[config.mk]
export PLATFORM = ihp-sg13g2
export DESIGN_NAME = seq_mult_param
export DESIGN_NICKNAME = d
export VERILOG_FILES = /design/src/rtl/seq_mult_param.sv
export SDC_FILE = /design/constraint.sdc
export NUM_CORES = 1
export LEC_CHECK = 0
export BUFFER_PORTS_ARGS = -buffer_cell sg13g2_buf_2
export CAP_MARGIN = 20
export CORE_ASPECT_RATIO = 1.1
export CORE_MARGIN = 20
export CORE_UTILIZATION = 35
export CTS_CLUSTER_SIZE = 4
export DETAILED_ROUTE_END_ITERATION = 8
export SLEW_MARGIN = 25
export SYNTH_ARGS = -nofsm -noshare
export SYNTH_HDL_FRONTEND = slang
export SYNTH_SLANG_ARGS = --single-unit
[constraint.sdc]
create_clock -name clk -period 5.1 [get_ports clk]
set_input_delay 0.765 -clock clk [delete_from_list [all_inputs] [get_ports clk]]
set_output_delay 0.765 -clock clk [all_outputs]
set_load 0.01 [all_outputs]
[src/rtl/seq_mult_param.sv]
// Sequential shift-add multiplier, WIDTH x WIDTH -> 2*WIDTH, one multiplier bit per clock.
// Operands are reduced to magnitudes on acceptance; the sign is reapplied once at the end.
module seq_mult_param #(
    parameter int unsigned WIDTH = 8
) (
    input  logic               clk,
    input  logic               reset_L,
    input  logic               start,
    input  logic               is_signed,
    input  logic [WIDTH-1:0]   A,
    input  logic [WIDTH-1:0]   B,
    output logic               busy,
    output logic               done,
    output logic [2*WIDTH-1:0] out
);

    localparam int unsigned PW = 2 * WIDTH;
    localparam int unsigned CW = $clog2(WIDTH + 1);

    typedef enum logic [1:0] {
        IDLE,
        CALC,
        SIGN,
        DONE
    } state_t;

    state_t          state_q, state_d;
    logic [CW-1:0]   cnt_q, cnt_d;
    logic [WIDTH-1:0] mag_a_q, mag_a_d;
    logic [WIDTH-1:0] mag_b_q, mag_b_d;
    logic            neg_q, neg_d;
    logic [PW-1:0]   acc_q, acc_d;
    logic [PW-1:0]   out_q, out_d;
    logic            busy_q, busy_d;
    logic            done_q, done_d;

    always_comb begin
        state_d = state_q;
        cnt_d   = cnt_q;
        mag_a_d = mag_a_q;
        mag_b_d = mag_b_q;
        neg_d   = neg_q;
        acc_d   = acc_q;
        out_d   = out_q;
        busy_d  = busy_q;
        done_d  = done_q;

        unique case (state_q)
            IDLE: begin
                if (start) begin
                    // -2^(W-1) negates to itself, which read as unsigned is the correct magnitude
                    mag_a_d = (is_signed && A[WIDTH-1]) ? -A : A;
                    mag_b_d = (is_signed && B[WIDTH-1]) ? -B : B;
                    neg_d   = is_signed & (A[WIDTH-1] ^ B[WIDTH-1]);
                    acc_d   = '0;
                    cnt_d   = '0;
                    busy_d  = 1'b1;
                    state_d = CALC;
                end
            end
            CALC: begin
                if (mag_b_q[0]) begin
                    acc_d = acc_q + (PW'(mag_a_q) << cnt_q);
                end
                mag_b_d = mag_b_q >> 1;
                cnt_d   = cnt_q + CW'(1);
                if (cnt_q == CW'(WIDTH - 1)) begin
                    state_d = SIGN;
                end
            end
            SIGN: begin
                out_d   = neg_q ? -acc_q : acc_q;
                busy_d  = 1'b0;
                done_d  = 1'b1;
                state_d = DONE;
            end
            DONE: begin
                if (!start) begin
                    done_d  = 1'b0;
                    state_d = IDLE;
                end
            end
            default: begin
                busy_d  = 1'b0;
                done_d  = 1'b0;
                state_d = IDLE;
            end
        endcase
    end

    always_ff @(posedge clk or negedge reset_L) begin
        if (!reset_L) begin
            state_q <= IDLE;
            cnt_q   <= '0;
            mag_a_q <= '0;
            mag_b_q <= '0;
            neg_q   <= 1'b0;
            acc_q   <= '0;
            out_q   <= '0;
            busy_q  <= 1'b0;
            done_q  <= 1'b0;
        end else begin
            state_q <= state_d;
            cnt_q   <= cnt_d;
            mag_a_q <= mag_a_d;
            mag_b_q <= mag_b_d;
            neg_q   <= neg_d;
            acc_q   <= acc_d;
            out_q   <= out_d;
            busy_q  <= busy_d;
            done_q  <= done_d;
        end
    end

    assign busy = busy_q;
    assign done = done_q;
    assign out  = out_q;

endmodule

# After elaboration in Yosys (flattened, before gate mapping)
# Cells that the tools add are included.
# classes
addsub	5
eq_ne	8
shift	1
muxes	18
n_bitwise	2
n_reduce_logical	12
# ops
operator	count
$mux W16	3
$pmux W16 S2	1
$mux W8	3
$add A16 B16 Y16	1
$neg A16 Y16	1
$neg A8 Y8	2
$pmux W8 S2	1
$shl A8 B4 Y16	1
$ne A2 B2 Y1 const B	4
$pmux W2 S4	1
$pmux W4 S2	1
$reduce_and A2 Y1	4
$mux W2	3
$reduce_and A3 Y1	2
$reduce_bool A2 Y1	3
$add A4 B1 Y4 const B	1
$eq A2 B2 Y1 const B	2
$eq A4 B3 Y1 const B	1
$mux W4	1
$pmux W1 S2	2
$eq A2 B1 Y1 const B	1
$logic_and A1 B1 Y1	2
$logic_not A2 Y1	1
$mux W1	2
other kinds (2)	2
# word_totals
ff_bits	57
inputBits	20
output_inout_bits	18
elab_cells	55

# Logic depth before layout (Yosys ltp)
# Gate-level depths: netlist of the first run.
# logic_depth
ltp_word	4
ltp_mapped	16
depth_no_buf	12

# Least setup slack after synthesis of the first run
# Ideal clock, no wire load.
# synth_path
path_type	register -> register
start	register mag_a_q[0]
end	register acc_q[14]
setup_ps	127
t_arrival_ps	2042
required_ps	4973
path_slack_ps	2931
path_stages_with_launch	15
n_path_buf	2
period_less_slack_ps	2169
path_cell_list	dfrbpq_1 buf_16 mux2_2 a22oi_1 o21ai_1 a221oi_1 a221oi_1 o21ai_1 a22oi_1 nand4_1 buf_4 nand3_1 and3_1 or3_1 a22oi_1
# synth_between
elab_chain_cells	4
# synth_rtl
item	line	text
start, declared	29	logic [WIDTH-1:0] mag_a_q, mag_a_d;
start signal, assigned	105	mag_a_q <= mag_a_d;
$shl A8 B4 Y16	63	acc_d = acc_q + (PW'(mag_a_q) << cnt_q);
$add A16 B16 Y16	63	
$mux W16	62	if (mag_b_q[0]) begin
$pmux W16 S2	48	unique case (state_q)
end signal, assigned	98	acc_q <= '0;
end signal, assigned	108	acc_q <= acc_d;
end, declared	32	logic [PW-1:0] acc_q, acc_d;
# Every way passes these cells. The select of a mux whose other input is x is not followed.
# A chain may end at the register's enable or synchronous reset.

# Worst setup path after layout of the first run
# layout_path
start	register cnt_q[1]
end	register acc_q[14]
# layout_between
elab_chain_cells	4
# layout_rtl
item	line	text
start, declared	28	logic [CW-1:0] cnt_q, cnt_d;
start signal, assigned	104	cnt_q <= cnt_d;
$shl A8 B4 Y16	63	
$add A16 B16 Y16	63	
$mux W16	62	
$pmux W16 S2	48	
# Every way passes these cells. The select of a mux whose other input is x is not followed.

==> out/results.tsv, run 1 <==
metric	value	unit
status	finished with violations	
violations	max-fanout violations	
hold_violations	0	
syn_area	8030	um^2
worst_pin_slew	354	ps
die_y	199	um
worstPathMaxFanout	8	
endpoint_kind	flip-flop	
grtUsagemetal4	0.234	%
grt-busiest-layer	Metal2	
cap_viol_max_count	0	
cp.required	5260	ps
drc	0	
cts_tree	done	
peakVddDrop	6.27	mV
slew_viol_final	0	
p_leak	883	nW
diodes	0	
drive_above_1_share	10.4	%
cp-startpoint	cnt_q[1]	
place_congestion	0.526	
setup_violations	0	
crit_arrival	3130	ps
via_per_inst	6.52	
seqCellArea	2790	um^2
fin_nets	659	
antenna_found_initial	0	
fp-row-count	41	
antenna_left	0	
reg2reg_setup_slack	2130	ps
fin_skew	16.3	ps
finalSetupTns	0	ps
grt_max_degree	17	
drt_iter0_drc	274	
most-common-layout-cells	o21ai_1 (83), nand2_1 (78), dfrbpq_1 (57), nor2_1 (42), buf_1 (40)	
ctsHoldBuffers	0	
avgSynthCellArea	13.7	um^2
reg2reg_to	acc_q[14]	
clkSinkCount	57	
coreArea	22300	um^2
cellPowerDensity	301	nW/um^2
clk_pin_slew	30	ps
hpwlAfterDp	12.2	mm
grt.metal3_usage	9.43	%
endpoint	acc_q[14]	
postCtsSetupBuffers	0	
firstDrtPassIters	5	
drt_wl_total	15.5	mm
grtUsagemetal2	14.3	%
slew_headroom	85.9	%
wl_metal2	7.78	mm
fillers	1438	
die_w	184	um
ys_types	38	
clockRootBuffer	buf_8	
n_tap_cell	0	
grt_pass1_wl	25.0	mm
port_buffers	37	
rsz0062_at_grt	false	
yosysSeqAreaShare	34.8	%
worst_r2r_path_depth	15	
start_util	36.0	%
final_common_cell	o21ai_1	
synthCells	586	
io_pins	38	
cts_resized	0	
grt-ovfl-total	0	
post_drt_wl_per_cell	24.1	um
crit_path_start_kind	flip-flop	
wl_metal4	804	um
worstSetupPathType	reg2reg	
htreeDepth	4	
max_freq	0.336	GHz
vias	4200	
worstReg2RegStart	cnt_q[1]	
cts_buffers	17	
grt_pass1_vias	4147	
grtUsageTotal	5.84	%
die_area	36700	um^2
clock_path_buffers	2	
yosys_warnings	1	
syn_nets	606	
finalCritPeriodShare	58.3	%
wl_metal3	6.91	mm
place_area	8100	um^2
design_area	8890	um^2
min_period	2970	ps
clk_latency	300	ps
drv_fanout	1	
hp-class	reg2reg	
multi_input_area	4500	um^2
syn_to_final_growth	10.7	%
ys_ff_latch	57	
==> worst min path at each step <==
stage	slack (ps)	endpoint	cells after the start	from
after floorplan	280	acc_q[2]	2	acc_q[2]
final	280	out[11]	2	out[11]
after global placement	270	out[10]	2	out[10]
after global routing	300	out[11]	2	out[11]
after CTS	280	out[10]	2	out[10]
after detailed placement	280	out[11]	2	out[11]
==> worst max-delay path, cell delays in order (launching register included) <==
cell and delay (ps):
dfrbpq_1 260, buf_1 200, buf_1 190, nor2b_1 80, a22oi_1 180, o21ai_1 150, a221oi_1 310, a221oi_1 250
o21ai_1 230, a22oi_1 190, nand4_1 100, buf_1 170, nand3_1 150, and3_1 130, or3_1 150, a22oi_1 90
==> metal layers <==
metal / share of wire (%) / vias up
Metal1: - / 2178
Metal2: 50 / 1877
Metal3: 45 / 143
Metal4: 5.2 / 2
Metal5: 0.026 / -
==> per-stage QoR <==
step                cells  hold WS, ps  setup WS [ps]  utilization, %  power (mW)
detailed placement    620          275           2210            36.3        2.02
finish                644          278           2130            39.8        2.68
global placement      620          271           2420            36.3        2.00
global route          644          298           1810            39.8        2.86
CTS                   644          283           2200            39.8        2.69
floorplan             586          277           2930               -        1.85
==> area by class of cell <==
type / count / share of cell area (%)
Clock inverter: 7 / 0.429
Timing Repair Buffer: 77 / 7.04
Sequential cell: 57 / 31.4
Inverter: 33 / 2.06
Clock buffer: 17 / 8.43
Multi-Input combinational cell: 453 / 50.6
==> power breakdown <==
group	internal [mW]	total, mW	switching (mW)
Sequential	0.850	0.964	0.114
Clock	0.473	0.651	0.177
Combinational	0.438	1.06	0.626
Total	1.76	2.68	0.916
==> state kept, by name (all words and copies together) (netlist names) <==
name and count:
acc_q 16, mag_a_q 8, state_q 2, neg_q 1
mag_b_q 8, done 1, busy 1, cnt_q 4
out 16
==> synthesized netlist by cell type, drive strengths merged <==
cell | instances | area share (%)
a21o | 7 | 1.1
a21oi | 33 | 3.7
a221oi | 8 | 1.4
a22oi | 26 | 3.5
and2 | 20 | 2.3
and3 | 5 | 0.79
and4 | 1 | 0.18
buf | 43 | 6.9
dfrbpq | 57 | 35
inv | 33 | 2.3
mux2 | 15 | 3.5
mux4 | 1 | 0.47
nand2 | 79 | 7.2
nand2b | 17 | 1.9
nand3 | 21 | 2.4
nand3b | 3 | 0.47
nand4 | 11 | 1.5
nor2 | 43 | 3.9
nor2b | 12 | 1.4
nor3 | 13 | 1.6
nor4 | 9 | 1.4
o21ai | 83 | 9.4
or2 | 5 | 0.56
or3 | 2 | 0.32
or4 | 1 | 0.20
xnor2 | 29 | 5.2
xor2 | 9 | 1.6
==> logic make-up after synthesis <==
family / synth area share [%]
xor+xnor: 6.87
flops: 34.8
compound gates: 19.2
mux: 3.98
simple gates: 26.0
buf+inv: 9.20
Power figures use the tool's default switching activity.
==> inputs of run 2 (changes only) <==
==> constraint.sdc (replaced) <==
create_clock -name clk -period 2.5 [get_ports clk]
set_input_delay 0.375 -clock clk [delete_from_list [all_inputs] [get_ports clk]]
set_output_delay 0.375 -clock clk [all_outputs]
set_load 0.01 [all_outputs]
==> out/results.tsv, run 2 (synthesis gave the netlist of run 1 again) <==
metric	value	unit	change
p_leak	874	nW	-1.0%
max_freq	0.411	GHz	+22%
hold_violations	0		unchanged
fp-row-count	41		unchanged
grt_pass1_wl	25.5	mm	+2.0%
vias	4315		+2.7%
firstDrtPassIters	4		-1
cp.required	2660	ps	-2600 ps
grt_max_degree	17		unchanged
internal-power	3.64	mW	+110%
coreArea	22300	um^2	unchanged
wl_metal2	8.18	mm	+5.2%
violations	max-fanout violations		
clkSinkCount	57		unchanged
min_to	out[8]		
worst_r2r_path_depth	15		unchanged
fin_skew	7.60	ps	-8.68 ps
diodes	0		unchanged
worstSetupPathType	reg2reg		
wl_metal4	845	um	+5.1%
p_comb_share	40.8	%	+1.1 points
status	finished with violations		
crit_arrival	2590	ps	-540 ps
via_per_inst	6.53		about the same
setup_violations	0		unchanged
die_area	36700	um^2	unchanged
place_congestion	0.517		-1.8%
die_y	199	um	unchanged
cap_viol_max_count	0		unchanged
cts_buffers	17		unchanged
peakVddDrop	10.2	mV	+63%
grtUsageTotal	6.00	%	+0.16 points
clk_latency	300	ps	about the same
drt_iter0_drc	317		+16%
slew_viol_final	0		unchanged
drive_above_1_share	11.8	%	+1.4 points
n_tap_cell	0		unchanged
seq_power_share	35.4	%	-0.6 points
post_drt_wl_per_cell	24.2	um	+0.70%
reg2reg_setup_slack	70	ps	-2060 ps
hold_path.startpoint	out[8]		
endpoint_kind	flip-flop		
drv_fanout	1		unchanged
antenna_left	0		unchanged
port_buffers	37		unchanged
power_switching	1.92	mW	+110%
clock_path_buffers	2		unchanged
wl_metal3	6.96	mm	+0.81%
design_area	9080	um^2	+2.2%
p_clk_share	23.9	%	-0.4 points
clk_pin_slew	30	ps	about the same
final_common_cell	o21ai_1		
finalCritPeriodShare	97.3	%	+39 points
hp-class	reg2reg		
p_total	5.56	mW	+110%
swShare	34.5	%	+0.26 points
slew_headroom	86.5	%	+0.65 points
grt_pass1_vias	4130		-0.41%
grt-ovfl-total	0		unchanged
die_w	184	um	unchanged
htreeDepth	4		unchanged
clockRootBuffer	buf_8		
cts_tree	done		
most-common-layout-cells	o21ai_1 (83), nand2_1 (78), dfrbpq_1 (57), buf_1 (50)		
drt_wl_total	16.0	mm	+3.4%
antenna_found_initial	0		unchanged
syn_to_final_growth	13.1	%	
io_pins	38		unchanged
worstReg2RegStart	cnt_q[0]		
fin_nets	676		+2.6%
hold_path_depth	2		unchanged
crit_path_start_kind	flip-flop		
place_area	8200	um^2	+1.2%
drc	0		unchanged
routed.top_layer	Metal5		
ctsHoldBuffers	0		unchanged
worst_pin_slew	338	ps	-16.3 ps
start_util	36.0	%	unchanged
min_period	2430	ps	-542 ps
cellPowerDensity	612	nW/um^2	+100%
hpwlAfterDp	12.5	mm	+2.5%
reg2reg_to	acc_q[14]		
worstPathMaxFanout	8		unchanged
==> run 2: cell types whose count changed in the layout (fill, tap and decap cells not counted), sizes merged <==
cell / delta
buf: +17
==> run 2: final cells by class <==
type,instances,area (um^2)
fill,1421,13200
clock inverter,7,38.1
clock buffer,17,749
inverter,33,183
sequential,57,2790
multi-input combinational,453,4530
timing repair buffer,94,791
==> run 2: critical path, stage by stage (launching register included) <==
cell      delay (ps)
dfrbpq_1         260
buf_8            130
buf_1            160
nand2b_1         130
nand2b_1         100
a21oi_1           90
o21ai_1          220
nand2_1          110
nor4_1           220
a221oi_1         170
nor3_2           150
buf_8            110
nand3_1          110
and3_1           120
or3_1            150
a22oi_1           80
==> run 2: power groups by stage <==
stage / registers (mW) / logic, mW / clock network (mW)
4_1_cts: 1.97 / 2.20 / 1.35
6_report: 1.96 / 2.27 / 1.33
2_1_floorplan: 1.88 / 1.89 / 0
3_3_place_gp: 1.96 / 2.14 / 0
5_1_grt: 2.01 / 2.50 / 1.39
3_5_place_dp: 1.98 / 2.19 / 0
==> run 2: how the worst max path moves through the flow <==
stage	end	depth (start not counted)	start	slack [ps]
floorplan	acc_q[14]	14	mag_a_q[0]	330
global placement	acc_q[15]	15	cnt_q[0]	200
detailed placement	acc_q[13]	15	cnt_q[0]	70
CTS	acc_q[13]	15	cnt_q[0]	70
global route	acc_q[13]	15	cnt_q[0]	-30
finish	acc_q[14]	15	cnt_q[0]	70
==> run 2: what timing repair did <==
action / 4_1_cts / 5_1_grt
hold endpoints to repair: 0 / 0
gates resized for setup: 0 / 6
setup buffers: 0 / 7
setup endpoints to repair: 0 / 5
==> run 2: routing by layer <==
metal / track usage, % / up-vias
Metal5: 0 / -
Metal4: 0.0493 / 2
Metal3: 9.54 / 145
Metal2: 15.0 / 1957
Metal1: - / 2211
==> run 2: stage by stage <==
stage          util (%)  setup TNS, ps  cells  hold WS, ps  setup slack, ps
5_1_grt            40.7          -52.2    661          293            -28.4
2_1_floorplan         -              0    586          277              331
3_5_place_dp       36.7              0    630          275             70.9
4_1_cts            40.3              0    654          276             67.2
6_report           40.7              0    661          278             67.8
3_3_place_gp       36.7              0    630          271              196
==> inputs of run 3 (changes only) <==
==> constraint.sdc (replaced) <==
create_clock -name clk -period 2.3 [get_ports clk]
set_input_delay 0.345 -clock clk [delete_from_list [all_inputs] [get_ports clk]]
set_output_delay 0.345 -clock clk [all_outputs]
set_load 0.01 [all_outputs]
==> out/results.tsv, run 3 (synthesis gave the netlist of run 1 again) <==
metric	value	unit	change
max_freq	0.444	GHz	+8.0%
design_area	9290	um^2	+2.3%
reg2reg_to	acc_q[13]		
p_total	6.13	mW	+10%
final_common_cell	o21ai_1		
clockRootBuffer	buf_8		
diodes	0		unchanged
cellPowerDensity	660	nW/um^2	+7.9%
drc	0		unchanged
grtUsageTotal	6.02	%	+0.022 points
worstPathMaxFanout	8		unchanged
critPathMaxStageDelay	230	ps	-30 ps
syn_to_final_growth	15.7	%	
die_w	184	um	unchanged
fin_nets	697		+3.1%
worstSetupPathType	reg2reg		
finish.utilization	41.6	%	+0.93 points
port_buffers	37		unchanged
grt_max_degree	17		unchanged
endpoint_kind	flip-flop		
min_period	2250	ps	-180 ps
worst_pin_slew	343	ps	+4.88 ps
finalCritPeriodShare	97.9	%	+0.62 points
rsz0062_at_grt	true		
worstReg2RegStart	cnt_q[1]		
whs	255	ps	-23.5 ps
crit_chain	mux2_2, nor3_1, nor3_2, a221oi_1, buf_1, a221oi_1, a21oi_2, nor4_2, nor3_2, buf_2, a22oi_1, nand3b_1, o21ai_1, o21ai_1		
p_leak	861	nW	-1.6%
fin_skew	10.9	ps	+3.31 ps
slew_viol_final	0		unchanged
vias	4373		+1.3%
hold_violations	0		unchanged
fillers	1425		+0.28%
via_per_inst	6.41		-1.8%
htreeDepth	4		unchanged
dp_cells	644		+2.2%
die_y	199	um	unchanged
status	finished with violations		
clk_pin_slew	30	ps	about the same
clock_path_buffers	2		unchanged
start_util	36.0	%	unchanged
coreArea	22300	um^2	unchanged
violations	max-fanout violations		
fp-row-count	41		unchanged
cp.required	2470	ps	-190 ps
n_tap_cell	0		unchanged
wl_metal4	1.00	mm	+19%
reg2reg_setup_slack	50	ps	-20 ps
antenna_left	0		unchanged
firstDrtPassIters	4		unchanged
grt_pass1_vias	4240		+2.7%
hp-class	in2reg		
critPathBufInv	2		-1
worst_r2r_path_depth	14		-1
setup_violations	0		unchanged
crit_path_start_kind	flip-flop		
cts_buffers	17		unchanged
place_area	8310	um^2	+1.4%
place_congestion	0.520		+0.70%
hold_path_depth	3		+1
post_drt_wl_per_cell	24.2	um	-0.28%
io_pins	38		unchanged
critPathTopFamily	compound AO/OA/AOI/OAI gates		
peakVddDrop	10.7	mV	+4.3%
slew_headroom	86.3	%	-0.19 points
cap_viol_max_count	0		unchanged
cp_slowest_cell	dfrbpq_2		
drt_iter0_drc	262		-17%
cts_tree	done		
hold_path.startpoint	A[7]		
clkSinkCount	57		unchanged
grt_pass1_wl	25.7	mm	+0.60%
crit_arrival	2420	ps	-170 ps
antenna_found_initial	0		unchanged
hpwlAfterDp	12.7	mm	+1.6%
min_to	mag_a_q[7]		
drv_fanout	1		unchanged
clk_latency	300	ps	about the same
grt-ovfl-total	0		unchanged
wl_metal3	6.97	mm	+0.13%
drt_wl_total	16.5	mm	+2.9%
wl_metal2	8.48	mm	+3.6%
most-common-layout-cells	o21ai_1 (83), nand2_1 (78), buf_1 (68), dfrbpq_1 (53), buf_2 (45)		
ctsHoldBuffers	0		unchanged
die_area	36700	um^2	unchanged
drive_above_1_share	13.3	%	+1.5 points
finalNonFillerCells	682		+3.2%
run 3: through the flow:
| stage | TNS, ps | worst slack (ps) |
|---|---|---|
| 4_1_cts | 0 | 17.8 |
| 5_1_grt | -159 | -48.0 |
| 3_5_place_dp | -23.8 | -23.1 |
| 6_report | 0 | 48.2 |
| 3_3_place_gp | 0 | 63.9 |
| 2_1_floorplan | 0 | 131 |
run 3: worst max path at each step:
| stage | startpoint | endpoint | slack (ps) | depth (start not counted) |
|---|---|---|---|---|
| 6_report | cnt_q[1] | acc_q[13] | 50 | 14 |
| 2_1_floorplan | mag_a_q[0] | acc_q[14] | 130 | 14 |
| 4_1_cts | mag_a_q[1] | acc_q[15] | 20 | 14 |
| 3_3_place_gp | cnt_q[0] | acc_q[13] | 60 | 16 |
| 3_5_place_dp | cnt_q[1] | acc_q[13] | -20 | 14 |
| 5_1_grt | cnt_q[1] | acc_q[13] | -50 | 14 |
run 3: layout make-up:
type | count | area [um^2] | share of cell area [%]
Inverter | 33 | 185 | 1.99
Multi-Input combinational cell | 453 | 4570 | 49.2
Sequential cell | 57 | 2800 | 30.1
Clock buffer | 17 | 749 | 8.07
Timing Repair Buffer | 115 | 949 | 10.2
Clock inverter | 7 | 38.1 | 0.410
run 3: repair_timing:
item / CTS / global route
setup endpoints to repair: 2 / 6
gates resized for setup: 1 / 19
setup buffers: 0 / 14
pin swaps: 0 / 17
run 3: routing by layer:
| layer | share of wire (%) | vias up | track usage [%] |
|---|---|---|---|
| Metal2 | 51 | 1974 | 14.9 |
| Metal3 | 42 | 146 | 9.52 |
| Metal1 | - | 2251 | - |
| Metal4 | 6.1 | 2 | 0.345 |
| Metal5 | 0.16 | - | 0 |
run 3: worst register-to-register path, delay by kind of cell (launching register included):
family,cells,stage delay (ps)
AND/OR/NAND/NOR,5,690
AO/OA/AOI/OAI,6,690
buffers and inverters,2,290
flip-flops,1,230
multiplexers,1,220
run 3: power breakdown:
| group | internal, mW | total [mW] | switching, mW |
|---|---|---|---|
| Combinational | 1.07 | 2.54 | 1.47 |
| Clock | 1.05 | 1.45 | 0.402 |
| Sequential | 1.89 | 2.14 | 0.245 |
